<file path="config.mk">
export PLATFORM = ihp-sg13g2
export DESIGN_NAME = pair_serial_tx
export DESIGN_NICKNAME = d
export VERILOG_FILES = /design/src/rtl/pair_serial_tx.sv
export SDC_FILE = /design/constraint.sdc
export NUM_CORES = 1
export LEC_CHECK = 0
export BUFFER_PORTS_ARGS = -buffer_cell sg13g2_buf_2
export CORE_MARGIN = 20
export CORE_UTILIZATION = 55
export CTS_BUF_LIST = sg13g2_buf_16
export DETAILED_ROUTE_END_ITERATION = 8
export PLACE_DENSITY_LB_ADDON = 0.3
export SYNTH_ARGS = -nofsm -noshare
export SYNTH_HDL_FRONTEND = slang
export SYNTH_SLANG_ARGS = --single-unit
</file>
<file path="constraint.sdc">
create_clock -name clk -period 1 [get_ports clk]
set_input_delay 0.05 -clock clk [delete_from_list [all_inputs] [get_ports clk]]
set_output_delay 0.05 -clock clk [all_outputs]
set_load 0.05 [all_outputs]
</file>
<file path="src/rtl/pair_serial_tx.sv">
// Bit-serial transmitter for (x, y) operand pairs with first/last framing,
// ready backpressure and per-frame bitwise-equality summaries (all/any XNOR).
module pair_serial_tx #(
  parameter int unsigned WIDTH     = 8,
  parameter bit          MSB_FIRST = 1'b1
) (
  input  logic             clk,
  input  logic             reset,
  input  logic             in_valid,
  output logic             in_ready,
  input  logic [WIDTH-1:0] x_in,
  input  logic [WIDTH-1:0] y_in,
  output logic             ser_valid,
  input  logic             ser_ready,
  output logic             ser_x,
  output logic             ser_y,
  output logic             ser_first,
  output logic             ser_last,
  output logic             done,
  output logic             all_eq,
  output logic             any_eq
);

  localparam int unsigned CNT_W = $clog2(WIDTH);
  localparam logic [CNT_W-1:0] LAST_CNT = CNT_W'(WIDTH - 1);

  typedef enum logic {IDLE, SHIFT} state_t;

  state_t             r_state, w_state_nxt;
  logic [WIDTH-1:0]   r_sx, r_sy, w_sx_nxt, w_sy_nxt;
  logic [CNT_W-1:0]   r_cnt, w_cnt_nxt;
  logic               r_and, r_or, w_and_nxt, w_or_nxt;
  logic               r_in_ready, r_ser_valid, r_first, r_last;
  logic               r_done, r_all_eq, r_any_eq;
  logic               w_in_ready_nxt, w_ser_valid_nxt, w_first_nxt, w_last_nxt;
  logic               w_done_nxt, w_all_eq_nxt, w_any_eq_nxt;
  logic               w_head_x, w_head_y, w_match, w_accept, w_xfer;
  logic [WIDTH-1:0]   w_sx_shift, w_sy_shift;

  // Head bit is the one currently on the wire; shifting moves the next bit into it.
  assign w_head_x   = MSB_FIRST ? r_sx[WIDTH-1] : r_sx[0];
  assign w_head_y   = MSB_FIRST ? r_sy[WIDTH-1] : r_sy[0];
  assign w_sx_shift = MSB_FIRST ? {r_sx[WIDTH-2:0], 1'b0} : {1'b0, r_sx[WIDTH-1:1]};
  assign w_sy_shift = MSB_FIRST ? {r_sy[WIDTH-2:0], 1'b0} : {1'b0, r_sy[WIDTH-1:1]};
  assign w_match    = ~(w_head_x ^ w_head_y);
  assign w_accept   = r_in_ready & in_valid;
  assign w_xfer     = r_ser_valid & ser_ready;

  always_comb begin
    w_state_nxt  = r_state;
    w_sx_nxt     = r_sx;
    w_sy_nxt     = r_sy;
    w_cnt_nxt    = r_cnt;
    w_and_nxt    = r_and;
    w_or_nxt     = r_or;
    w_done_nxt   = 1'b0;
    w_all_eq_nxt = r_all_eq;
    w_any_eq_nxt = r_any_eq;

    case (r_state)
      IDLE: begin
        if (w_accept) begin
          w_sx_nxt    = x_in;
          w_sy_nxt    = y_in;
          w_cnt_nxt   = '0;
          w_and_nxt   = 1'b1;
          w_or_nxt    = 1'b0;
          w_state_nxt = SHIFT;
        end
      end
      SHIFT: begin
        if (w_xfer) begin
          w_and_nxt = r_and & w_match;
          w_or_nxt  = r_or | w_match;
          if (r_cnt == LAST_CNT) begin
            // Final results include this last beat's contribution.
            w_state_nxt  = IDLE;
            w_done_nxt   = 1'b1;
            w_all_eq_nxt = r_and & w_match;
            w_any_eq_nxt = r_or | w_match;
          end else begin
            w_sx_nxt  = w_sx_shift;
            w_sy_nxt  = w_sy_shift;
            w_cnt_nxt = r_cnt + CNT_W'(1);
          end
        end
      end
      default: w_state_nxt = IDLE;
    endcase

    w_in_ready_nxt  = (w_state_nxt == IDLE);
    w_ser_valid_nxt = (w_state_nxt == SHIFT);
    w_first_nxt     = (w_state_nxt == SHIFT) && (w_cnt_nxt == '0);
    w_last_nxt      = (w_state_nxt == SHIFT) && (w_cnt_nxt == LAST_CNT);
  end

  always_ff @(posedge clk) begin
    if (reset) begin
      r_state     <= IDLE;
      r_sx        <= '0;
      r_sy        <= '0;
      r_cnt       <= '0;
      r_and       <= 1'b0;
      r_or        <= 1'b0;
      r_in_ready  <= 1'b1;
      r_ser_valid <= 1'b0;
      r_first     <= 1'b0;
      r_last      <= 1'b0;
      r_done      <= 1'b0;
      r_all_eq    <= 1'b0;
      r_any_eq    <= 1'b0;
    end else begin
      r_state     <= w_state_nxt;
      r_sx        <= w_sx_nxt;
      r_sy        <= w_sy_nxt;
      r_cnt       <= w_cnt_nxt;
      r_and       <= w_and_nxt;
      r_or        <= w_or_nxt;
      r_in_ready  <= w_in_ready_nxt;
      r_ser_valid <= w_ser_valid_nxt;
      r_first     <= w_first_nxt;
      r_last      <= w_last_nxt;
      r_done      <= w_done_nxt;
      r_all_eq    <= w_all_eq_nxt;
      r_any_eq    <= w_any_eq_nxt;
    end
  end

  assign in_ready  = r_in_ready;
  assign ser_valid = r_ser_valid;
  assign ser_x     = w_head_x;
  assign ser_y     = w_head_y;
  assign ser_first = r_first;
  assign ser_last  = r_last;
  assign done      = r_done;
  assign all_eq    = r_all_eq;
  assign any_eq    = r_any_eq;

endmodule

</file>
==> results of run 1 <==
power groups by stage:
stage | clock network (uW) | logic (uW) | registers, uW
4_1_cts | 1060 | 300 | 1650
3_3_place_gp | 0 | 286 | 1660
2_1_floorplan | 0 | 184 | 1680
5_1_grt | 1090 | 346 | 1660
6_report | 1050 | 316 | 1650
3_5_place_dp | 0 | 296 | 1660
path summary, 6_finish.rpt:
| path | cells past startpoint | end |
|---|---|---|
| max | 4 | r_sx[4] |
| min | 2 | r_cnt[0] |
| min reg2reg | 2 | any_eq |
| max reg2reg | 4 | r_sx[4] |
cells in the mapped netlist:
cell type / number / area share [%]
a221oi_1: 28 / 15
dfrbpq_1: 28 / 52
nor2b_1: 16 / 5.5
inv_1: 14 / 2.9
a21oi_1: 10 / 3.4
nand2_1: 9 / 2.5
buf_1: 7 / 1.9
o21ai_1: 6 / 2.0
nand2b_1: 5 / 1.7
nor3_1: 4 / 1.4
buf_2: 3 / 1.0
nor2_1: 3 / 0.82
nor4_1: 3 / 1.2
and3_1: 2 / 0.96
buf_4: 2 / 1.1
buf_8: 2 / 1.8
a21o_2: 1 / 0.55
and2_1: 1 / 0.34
and4_1: 1 / 0.55
nand2_2: 1 / 0.41
nand3_1: 1 / 0.34
nand3b_1: 1 / 0.48
nand4_1: 1 / 0.41
or3_1: 1 / 0.48
tiehi: 1 / 0.27
xnor2_1: 1 / 0.55
xor2_1: 1 / 0.55
routing by layer:
| layer | vias to the layer above | track usage [%] | part of all wire [%] |
|---|---|---|---|
| Metal5 | - | 0 | 0 |
| Metal1 | 716 | - | - |
| Metal4 | 0 | 0.3574 | 9.3 |
| Metal3 | 64 | 8.425 | 37 |
| Metal2 | 619 | 17.16 | 54 |
timing repair:
action                     in CTS  in global routing
gates resized for setup         0                  3
setup endpoints to repair       0                 15
setup buffers                   0                  6
through the flow:
| stage | TNS (ns) | setup WS (ns) | total power (uW) |
|---|---|---|---|
| 2_1_floorplan | 0 | 0.02495 | 1867 |
| 3_3_place_gp | 0 | 0.08267 | 1946 |
| 3_5_place_dp | 0 | 0.01672 | 1960 |
| 4_1_cts | 0 | 0.003566 | 3013 |
| 5_1_grt | -0.2281 | -0.03560 | 3095 |
| 6_report | 0 | 0.0004575 | 3018 |
area by class of cell:
class | count | area share [%]
tie | 28 | 5.864
inverter | 14 | 2.199
clock buffer | 5 | 6.545
timing repair buffer | 59 | 15.03
clock inverter | 3 | 0.4712
sequential | 28 | 39.69
multi-input combinational | 96 | 30.21
registers in the layout (all words and copies together), names as in the netlist:
signal / flops
r_cnt: 3
ser_valid: 1
r_sy: 8
ser_first: 1
r_and: 1
all_eq: 1
any_eq: 1
done: 1
ser_last: 1
in_ready: 1
r_or: 1
r_sx: 8
cell families after synthesis:
family	after synthesis	synth area share, %
other	1	0.2732
and+or+nand+nor	49	17.01
DFF	28	51.64
xor gates and xnor gates	2	1.093
AOI/OAI and AO/OA	45	21.31
buffers and inverters	28	8.675
==> summary.md, run 1 <==
| Metric | Value |
|---|---|
| Synthesized area | `2656 um2` |
| RSZ-0062 raised after global routing | `true` |
| Grt ovf | `0` |
| Area growth syn-to-layout | `30.46%` |
| WP data required | `between 0.9 and 1 ns` |
| Synth cell types | `27` |
| Yosys reg bits | `28` |
| CP max stage cell | `a21o_2` |
| CP startpoint kind | `register` |
| Reg area | `1375 um2` |
| Die area | `~12000 um2` |
| Vias | `1399` |
| Reg2Reg Setup Slack | `0.0005 ns` |
| Residual DRC | `0` |
| Critical-path cell list | `nand3b_1 > a21o_2 > buf_1 > a221oi_1` |
| Antenna cells | `0` |
| Period utilization | `99.95%` |
| Clock Latency Late Sink | `around 0.13 ns` |
| Initial Util | `approximately 60%` |
| Placed Instances | `219` |
| Maxcap violations | `0` |
| Clock buffer depth | `2` |
| Placed Area | `3173 um2` |
| PortBufs | `28` |
| FP Rows | `17` |
| Worst-margin pin slew | `about 0.18 ns` |
| Comb power frac | `10.5%` |
| Most common cell after layout, fill and taps aside | `buf_2` |
| Vias/cell | `between 6 and 7` |
| Final Hold Violating Endpoints | `0` |
| Peak supply drop | `0.01295 V` |
| Layout net count | `roughly 250` |
| Tapcells inserted | `0` |
| Internal power | `around 2500 uW` |
| CTS tree | `done` |
| P_sw | `528.5 uW` |
| Synth Area per Inst | `~17 um2` |
| Layout Skew | `0.0004751 ns` |
| Fillers | `~180` |
| Static leakage | `~0.085 uW` |
| First-pass GRT wire length | `slightly above 8 mm` |
| Synthesis Warnings | `1` |
| GRT Overall Usage | `under 10%` |
| WP buf/inv | `1` |
| Hold Crit Class | `input pin to register` |
| Arr. time, crit path | `0.98 ns` |
| Wirelength, routed | `between 5 and 6 mm` |
| Largest fanout on the critical path | `8` |
| Routed len/inst | `between 20 and 25 um` |
| Setup crit start | `ser_valid` |
| # hold bufs at CTS | `0` |
| Post-route ant nets | `0` |
| Setup violators final | `0` |
| CTS Buf Count | `5` |
| PD cells | `870.8 nW/um2` |
| Hold path startpoint | `reset` |
| Metal3 WL | `about 2 mm` |
| Initial DRT Pass Iterations | `4` |
| # H-tree levels | `2` |
| Utilization after layout | `78.02%` |
| Synth Instances | `roughly 150` |
| Non-filler cells, final | `233` |
| Vias in the first global route | `roughly 1400` |
| Multi-input logic area | `roughly 1000 um2` |
| HPWL after DPL | `between 4 and 5 mm` |
| Min cycle time layout | `0.9995 ns` |
| Register area share after synthesis | `slightly above 50%` |
| Initial antenna violation count | `0` |
| Largest net degree at the start of global routing | `9` |
| Final Cell Area | `3466 um2` |
| Die Ht | `roughly 110 um` |
| GP Congestion | `~0.50` |
| Drt initial violations | `~140` |
| Hold slack | `0.07759 ns` |
| WL Metal4 | `approximately 500 um` |
| Delay of the slowest critical-path stage | `0.21 ns` |
| CP endpoint kind | `register` |
| Crit-path leading delay family | `compound AO/OA/AOI/OAI gates` |
| Max-slew violations | `0` |
| Clock-pin slew on the worst setup and hold paths | `around 0.020 ns` |
| Pins over their fanout limit | `0` |
| Clock Power Share | `between 30% and 40%` |
| Share of cells above drive strength 1 | `about 20%` |
| Core area | `4442 um2` |
| IO Count | `29` |
| Max transition margin | `about 93%` |
| CP Class | `register to register` |
| Root Buffer | `buf_16` |
| Sequential power share | `roughly 55%` |
| TritonCTS Sinks | `28` |
| Sw Ratio | `17.51%` |
| R2r startpoint | `ser_valid` |
| Fmax | `1000 MHz` |
| Most frequent cells in the layout | `34 x buf_2, 28 x a221oi_1, 28 x tiehi` |
| Outcome | `finished clean` |
| Wire length on Metal2 | `2.894 mm` |
| Chip width | `about 110 um` |
No activity file was read; power rests on OpenSTA's default activity.
==> inputs of run 2 (changes only) <==
--- a/config.mk
+++ b/config.mk
@@ -7,7 +7,7 @@
 export LEC_CHECK = 0
 export BUFFER_PORTS_ARGS = -buffer_cell sg13g2_buf_2
 export CORE_MARGIN = 20
-export CORE_UTILIZATION = 55
+export CORE_UTILIZATION = 50
 export CTS_BUF_LIST = sg13g2_buf_16
 export DETAILED_ROUTE_END_ITERATION = 8
 export PLACE_DENSITY_LB_ADDON = 0.3
==> run 2 against run 1 <==
  * Final area unchanged
  * Flip-flop and latch count unchanged
  * Critical path depth unchanged
  * Utilization down 7.8 points
  * Global-route usage down 0.15 points
  * Setup slack better by 0.070 ns
  * Cell count down 0.86%
  * Register-to-register slack better by 0.07 ns
  * Die area up 6.3%
  * Non-clock buffer count down 2
  * Wire length down 1.8%
==> summary.md, run 2 (synthesized netlist as in run 1, its figures left out) <==
| Metric | Value |
|---|---|
| Outcome | `finished clean` |
| FP Rows | `18 (+1)` |
| Initial DRT Pass Iterations | `4 (unchanged)` |
| Layout Skew | `0.001760 ns (+0.001285 ns)` |
| Grt Metal3 use | `8.046% (-0.38 points)` |
| Antenna cells | `0 (unchanged)` |
| WP data required | `0.98 ns (about the same)` |
| Critical-path cell list | `nand3b_1 > a21o_2 > buf_4 > a221oi_1` |
| Sw Ratio | `17.76% (+0.25 points)` |
| Max transition margin | `92.60% (-0.11 points)` |
| Reg2reg end | `r_sy[1]` |
| TritonCTS Sinks | `28 (unchanged)` |
| PD cells | `873.0 nW/um2 (+0.25%)` |
| Hold Crit Class | `input pin to register` |
| Post-route ant nets | `0 (unchanged)` |
| Arr. time, crit path | `0.91 ns (-0.07 ns)` |
| Clock Latency Late Sink | `0.14 ns (about the same)` |
| Grt ovf | `0 (unchanged)` |
| Die Ht | `112.9 um (+3.1%)` |
| Period utilization | `92.92% (-7.0 points)` |
| WHS Endpoint | `r_cnt[0]` |
| Layout net count | `250 (-0.79%)` |
| Initial Util | `53.86% (-5.9 points)` |
| GRT Overall Usage | `6.034% (-0.15 points)` |
| Min cycle time layout | `0.9292 ns (-0.07035 ns)` |
| Final Cell Area | `3466 um2 (unchanged)` |
| Residual DRC | `0 (unchanged)` |
| PortBufs | `28 (unchanged)` |
| Most used routing layer | `Metal2` |
| GP Congestion | `0.4923 (-1.4%)` |
| CTS Buf Count | `5 (unchanged)` |
| Setup violators final | `0 (unchanged)` |
| CP Class | `register to register` |
| Largest registers | `r_sx x8, r_sy x8, r_cnt x3` |
| Hold slack | `0.08664 ns (+0.009053 ns)` |
| CP startpoint kind | `register` |
| WL Metal4 | `211 um (-58%)` |
| P_sw | `537.2 uW (+1.7%)` |
| FF-to-FF path depth | `4 (unchanged)` |
| Internal power | `2488 uW (about the same)` |
| IO Count | `29 (unchanged)` |
| Pins over their fanout limit | `0 (unchanged)` |
| Placed Area | `3175 um2 (about the same)` |
| Metal2 usage | `17.35% (+0.19 points)` |
| Largest net degree at the start of global routing | `9 (unchanged)` |
| First-pass GRT wire length | `8.380 mm (+0.77%)` |
| Most frequent cells in the layout | `32 x buf_2, 28 x a221oi_1, 28 x tiehi` |
| Sequential power share | `54.6% (-0.2 points)` |
| RSZ-0062 raised after global routing | `false` |
| Reg area | `1375 um2 (unchanged)` |
| Comb power frac | `10.3% (-0.2 points)` |
| Most common cell after layout, fill and taps aside | `buf_2` |
| Hold depth | `2 (unchanged)` |
| CP max stage cell | `dfrbpq_2` |
| Largest fanout on the critical path | `7 (-1)` |
| Vias | `1342 (-4.1%)` |
| Max-slew violations | `0 (unchanged)` |
| R2r startpoint | `ser_valid` |
| Wire length on Metal2 | `3.106 mm (+7.3%)` |
| Tapcells inserted | `0 (unchanged)` |
| Static leakage | `0.1121 uW (+32%)` |
| Multi-input logic area | `1051 um2 (+0.35%)` |
| Metal4 Use GR | `0% (-0.36 points)` |
| HPWL after DPL | `4.009 mm (-0.41%)` |
| Final Hold Violating Endpoints | `0 (unchanged)` |
| Worst-margin pin slew | `0.1856 ns (+0.002697 ns)` |
| Maxcap violations | `0 (unchanged)` |
| Peak supply drop | `0.006294 V (-51%)` |
| # H-tree levels | `2 (unchanged)` |
| Setup crit start | `ser_valid` |
| # hold bufs at CTS | `0 (unchanged)` |
| Drt initial violations | `102 (-29%)` |
| Clock buffer depth | `2 (unchanged)` |
| Chip width | `112.9 um (+3.1%)` |
| Reg2Reg Setup Slack | `0.07 ns (+0.07 ns)` |
| Delay of the slowest critical-path stage | `0.20 ns (about the same)` |
| Hold path startpoint | `reset` |
| CP endpoint kind | `register` |
| Clock Power Share | `35.0% (+0.3 points)` |
| Metal3 WL | `1.979 mm (-0.85%)` |
| CTS tree | `done` |
| Vias in the first global route | `1316 (-2.7%)` |
| Setup ws final | `0.07081 ns (+0.07035 ns)` |
| Wirelength, routed | `5.297 mm (-1.8%)` |
| Share of cells above drive strength 1 | `20.78% (+1.0 points)` |
| Pre-CTS setup slack | `-0.003489 ns (-0.02021 ns)` |
| Die area | `12740 um2 (+6.3%)` |
| Routed len/inst | `22.93 um (-0.93%)` |
| Core area | `4932 um2 (+11%)` |
| Fillers | `238 (+31%)` |
| Vias/cell | `5.810 (-3.2%)` |
| Clock-pin slew on the worst setup and hold paths | `0.02 ns (about the same)` |
| Initial antenna violation count | `0 (unchanged)` |
| Area growth syn-to-layout | `30.46% (unchanged)` |
| Fmax | `1076 MHz (+7.6%)` |
| Root Buffer | `buf_16` |
run 2: cell count changes in the layout (fill, tap and decap cells not counted):
cell	change
and3_1	-1
and3_2	+1
buf_1	-2
buf_2	-2
buf_4	+2
nand2_1	-1
nand2_2	+1
run 2: area by class of cell:
cell class | count | area share, %
tie | 28 | 5.864
clock buffer | 5 | 6.545
inverter | 14 | 2.199
timing repair buffer | 57 | 14.92
clock inverter | 3 | 0.4712
sequential | 28 | 39.69
multi-input combinational | 96 | 30.31
run 2: through the flow:
step | cells | total power [uW] | util (%) | TNS [ns]
2_1_floorplan | 180 | 1867 | - | 0
3_3_place_gp | 219 | 1944 | 64.39 | 0
3_5_place_dp | 219 | 1958 | 64.39 | -0.003489
4_1_cts | 228 | 3028 | 69.46 | 0
5_1_grt | 231 | 3116 | 70.27 | 0
6_report | 231 | 3025 | 70.27 | 0
run 2: how the worst max path moves through the flow:
| stage | depth (start not counted) | slack (ns) | end |
|---|---|---|---|
| 4_1_cts | 4 | 0.02 | r_sy[3] |
| 6_report | 4 | 0.07 | r_sy[1] |
| 3_3_place_gp | 4 | 0.07 | r_sy[4] |
| 3_5_place_dp | 4 | -0.003 | r_sy[3] |
| 5_1_grt | 4 | 0.006 | r_sy[3] |
| 2_1_floorplan | 5 | 0.02 | r_sx[5] |
run 2: critical path, delay by kind of cell (launching register included):
kind                   cells  cell delay, ns
flip-flops                 1            0.20
AND/OR/NAND/NOR            1            0.13
AO/OA/AOI/OAI              2            0.35
buffers and inverters      1            0.09
run 2: what timing repair did:
item                                   4_1_cts  5_1_grt
endpoints found under the hold margin        0        0
cloned                                       0        0
resized for setup                            0        6
pin swaps                                    0        3
setup buffers                                1        3
setup endpoints to repair                    2       14
run 2: power groups by stage:
| stage | Combinational [uW] | Sequential (uW) | Clock, uW |
|---|---|---|---|
| after floorplan | 184 | 1680 | 0 |
| after global placement | 285 | 1660 | 0 |
| after detailed placement | 295 | 1660 | 0 |
| after CTS | 300 | 1650 | 1080 |
| after global routing | 345 | 1660 | 1110 |
| final | 313 | 1650 | 1060 |
run 2: layer usage:
| metal | vias up | part of all wire, % |
|---|---|---|
| Metal1 | 712 | - |
| Metal2 | 587 | 59 |
| Metal3 | 43 | 37 |
| Metal4 | 0 | 4.0 |
| Metal5 | - | 0 |
==> inputs of run 3 (changes only) <==
--- a/config.mk
+++ b/config.mk
@@ -6,8 +6,10 @@
 export NUM_CORES = 1
 export LEC_CHECK = 0
 export BUFFER_PORTS_ARGS = -buffer_cell sg13g2_buf_2
+export CELL_PAD_IN_SITES_DETAIL_PLACEMENT = 0
+export CELL_PAD_IN_SITES_GLOBAL_PLACEMENT = 1
 export CORE_MARGIN = 20
-export CORE_UTILIZATION = 50
+export CORE_UTILIZATION = 44
 export CTS_BUF_LIST = sg13g2_buf_16
 export DETAILED_ROUTE_END_ITERATION = 8
 export PLACE_DENSITY_LB_ADDON = 0.3
==> run 3 against run 2 <==
  * Non-clock buffer count decreased by 5
  * Largest power group unchanged
  * Largest cell class unchanged
  * Register-to-register slack got worse by 0.02 ns
  * Die area increased by 8.7%
  * Clock skew decreased by 0.00057 ns
  * Clock power about the same
  * First-iteration DRC count decreased by 23%
  * Fmax decreased by 1.7%
  * Worst hold slack improved by 0.075 ns
  * Global-route usage decreased by 0.70 points
  * Total power decreased by 0.51%
  * Final area decreased by 2.0%
  * Wire length decreased by 5.7%
==> summary.md, run 3 (synthesized netlist as in run 1, its figures left out) <==
| Metric | Value |
|---|---|
| # hold bufs at CTS | `0 (unchanged)` |
| Clock buffer depth | `2 (unchanged)` |
| Multi-input logic area | `1047 um2 (-0.35%)` |
| Most common cell after layout, fill and taps aside | `buf_2` |
| Residual DRC | `0 (unchanged)` |
| CP startpoint kind | `register` |
| Layout net count | `245 (-2.0%)` |
| Vias in the first global route | `1366 (+3.8%)` |
| First-pass GRT wire length | `8.294 mm (-1.0%)` |
| CP endpoint kind | `register` |
| Initial DRT Pass Iterations | `4 (unchanged)` |
| Setup violators final | `0 (unchanged)` |
| TritonCTS Sinks | `28 (unchanged)` |
| # H-tree levels | `2 (unchanged)` |
| Maxcap violations | `0 (unchanged)` |
| Vias | `1298 (-3.3%)` |
| Wire length on Metal2 | `2.732 mm (-12%)` |
| Die Ht | `117.7 um (+4.3%)` |
| Hold depth | `4 (+2)` |
| CP Class | `register to register` |
| Final Cell Area | `3395 um2 (-2.0%)` |
| IO Count | `29 (unchanged)` |
| Hold Crit Class | `input pin to register` |
| HPWL after DPL | `3.953 mm (-1.4%)` |
| CTS Buf Count | `5 (unchanged)` |
| WP buf/inv | `1 (unchanged)` |
| Sequential power share | `54.9% (+0.3 points)` |
| Delay of the slowest critical-path stage | `0.20 ns (about the same)` |
| Static leakage | `0.1495 uW (+33%)` |
| Max transition margin | `92.51% (about the same)` |
| Reg2reg end | `r_sx[2]` |
| Arr. time, crit path | `0.93 ns (+0.02 ns)` |
| Hold path startpoint | `y_in[0]` |
| Antenna cells | `0 (unchanged)` |
| Share of cells above drive strength 1 | `20.80% (about the same)` |
| Reg2Reg Setup Slack | `0.05 ns (-0.02 ns)` |
| Fmax | `1057 MHz (-1.7%)` |
| Drt initial violations | `79 (-23%)` |
| Final Hold Violating Endpoints | `0 (unchanged)` |
| Clock-pin slew on the worst setup and hold paths | `0.02 ns (about the same)` |
| Utilization after layout | `61.16% (-9.1 points)` |
| Metal3 WL | `2.157 mm (+9.0%)` |
| Tapcells inserted | `0 (unchanged)` |
| Max-slew violations | `0 (unchanged)` |
| Critical-path cell list | `nand3b_1 > a21o_2 > buf_4 > a221oi_1` |
| Placed Instances | `218 (-0.46%)` |
| # Post-CTS Setup Buffers | `0 (-1)` |
| Non-filler cells, final | `226 (-2.2%)` |
| FF-to-FF path depth | `4 (unchanged)` |
| R2r startpoint | `ser_valid` |
| Clock Power Share | `35.2% (+0.2 points)` |
| Most frequent cells in the layout | `36 x buf_2, 28 x a221oi_1, 28 x tiehi` |
| Routed len/inst | `22.09 um (-3.7%)` |
| Wirelength, routed | `4.993 mm (-5.7%)` |
| Setup ws final | `0.05436 ns (-0.01644 ns)` |
| GRT Overall Usage | `5.332% (-0.70 points)` |
| Core area | `5550 um2 (+13%)` |
| RSZ-0062 raised after global routing | `true` |
| Largest net degree at the start of global routing | `9 (unchanged)` |
| CP max stage cell | `dfrbpq_2` |
| Pins over their fanout limit | `0 (unchanged)` |
| Placed Area | `3139 um2 (-1.1%)` |
| Outcome | `finished clean` |
| Period utilization | `94.56% (+1.6 points)` |
| Largest fanout on the critical path | `8 (+1)` |
| Hold slack | `0.1619 ns (+0.07525 ns)` |
| Post-route ant nets | `0 (unchanged)` |
| WHS Endpoint | `r_sy[0]` |
| FP Rows | `19 (+1)` |
| Internal power | `2480 uW (-0.33%)` |
| Root Buffer | `buf_16` |
| Grt ovf | `0 (unchanged)` |
| Largest registers | `r_sx x8, r_sy x8, r_cnt x3` |
| Pre-CTS setup slack | `0.02030 ns (+0.02379 ns)` |
| Peak supply drop | `0.004015 V (-36%)` |
| Min cycle time layout | `0.9456 ns (+0.01644 ns)` |
| P_sw | `529.9 uW (-1.4%)` |
| Chip width | `117.7 um (+4.3%)` |
| Crit-path leading delay family | `compound AO/OA/AOI/OAI gates` |
| Die area | `13850 um2 (+8.7%)` |
| Comb power frac | `9.9% (-0.4 points)` |
| Sw Ratio | `17.61% (-0.15 points)` |
| Layout Skew | `0.001190 ns (-0.0005700 ns)` |
| PortBufs | `28 (unchanged)` |
| PD cells | `886.6 nW/um2 (+1.6%)` |
| Fillers | `311 (+31%)` |
| Initial Util | `47.86% (-6.0 points)` |
| WP data required | `0.98 ns (about the same)` |
| WL Metal4 | `104 um (-51%)` |
| Vias/cell | `5.743 (-1.1%)` |
| GP Congestion | `0.4998 (+1.5%)` |
| Initial antenna violation count | `0 (unchanged)` |
| Area growth syn-to-layout | `27.80%` |
| Reg area | `1375 um2 (unchanged)` |
| Worst-margin pin slew | `0.1878 ns (+0.002176 ns)` |
| Clock Latency Late Sink | `0.14 ns (about the same)` |
| CTS tree | `done` |
| DR top layer | `Metal4` |
==> run 3: what timing repair did <==
item,in CTS,in global routing
gates resized for setup,0,6
hold endpoints to repair,0,0
setup endpoints to repair,0,11
==> run 3: layer usage <==
layer   global-route usage (%)  vias up
Metal4                       0        0
Metal5                       0        -
Metal3                   8.293       25
Metal2                   13.72      575
Metal1                       -      698
==> run 3: worst max path at each step <==
stage               startpoint      end  cells past startpoint
floorplan            ser_valid  r_sx[5]                      5
global placement     ser_valid  r_sx[2]                      4
detailed placement   ser_valid  r_sx[2]                      4
CTS                  ser_valid  r_sx[2]                      4
global route         ser_valid  r_sx[2]                      4
finish               ser_valid  r_sx[2]                      4
==> run 3: power by group through the flow <==
stage | combinational (uW) | clock [uW] | sequential [uW]
global placement | 281 | 0 | 1660
floorplan | 184 | 0 | 1680
detailed placement | 289 | 0 | 1660
global route | 331 | 1120 | 1660
CTS | 290 | 1080 | 1650
finish | 297 | 1060 | 1650
==> run 3: area by class of cell <==
cell class / count / area share (%)
tie cells: 28 / 5.986
inverters: 14 / 2.245
multi-input cells: 96 / 30.84
flip-flops and latches: 28 / 40.51
clock inverters: 3 / 0.4810
clock buffers: 5 / 6.681
repair buffers: 52 / 13.25
==> run 3: tightest hold or removal path, stage by stage <==
cell	delay (ns)
buf_2	0.06
nor2b_1	0.07
nand2b_1	0.04
o21ai_1	0.05
==> run 3: metrics by stage <==
stage	power, uW	setup TNS [ns]
3_5_place_dp	1953	0
3_3_place_gp	1940	0
5_1_grt	3112	-0.002862
6_report	3010	0
4_1_cts	3027	0
2_1_floorplan	1867	0
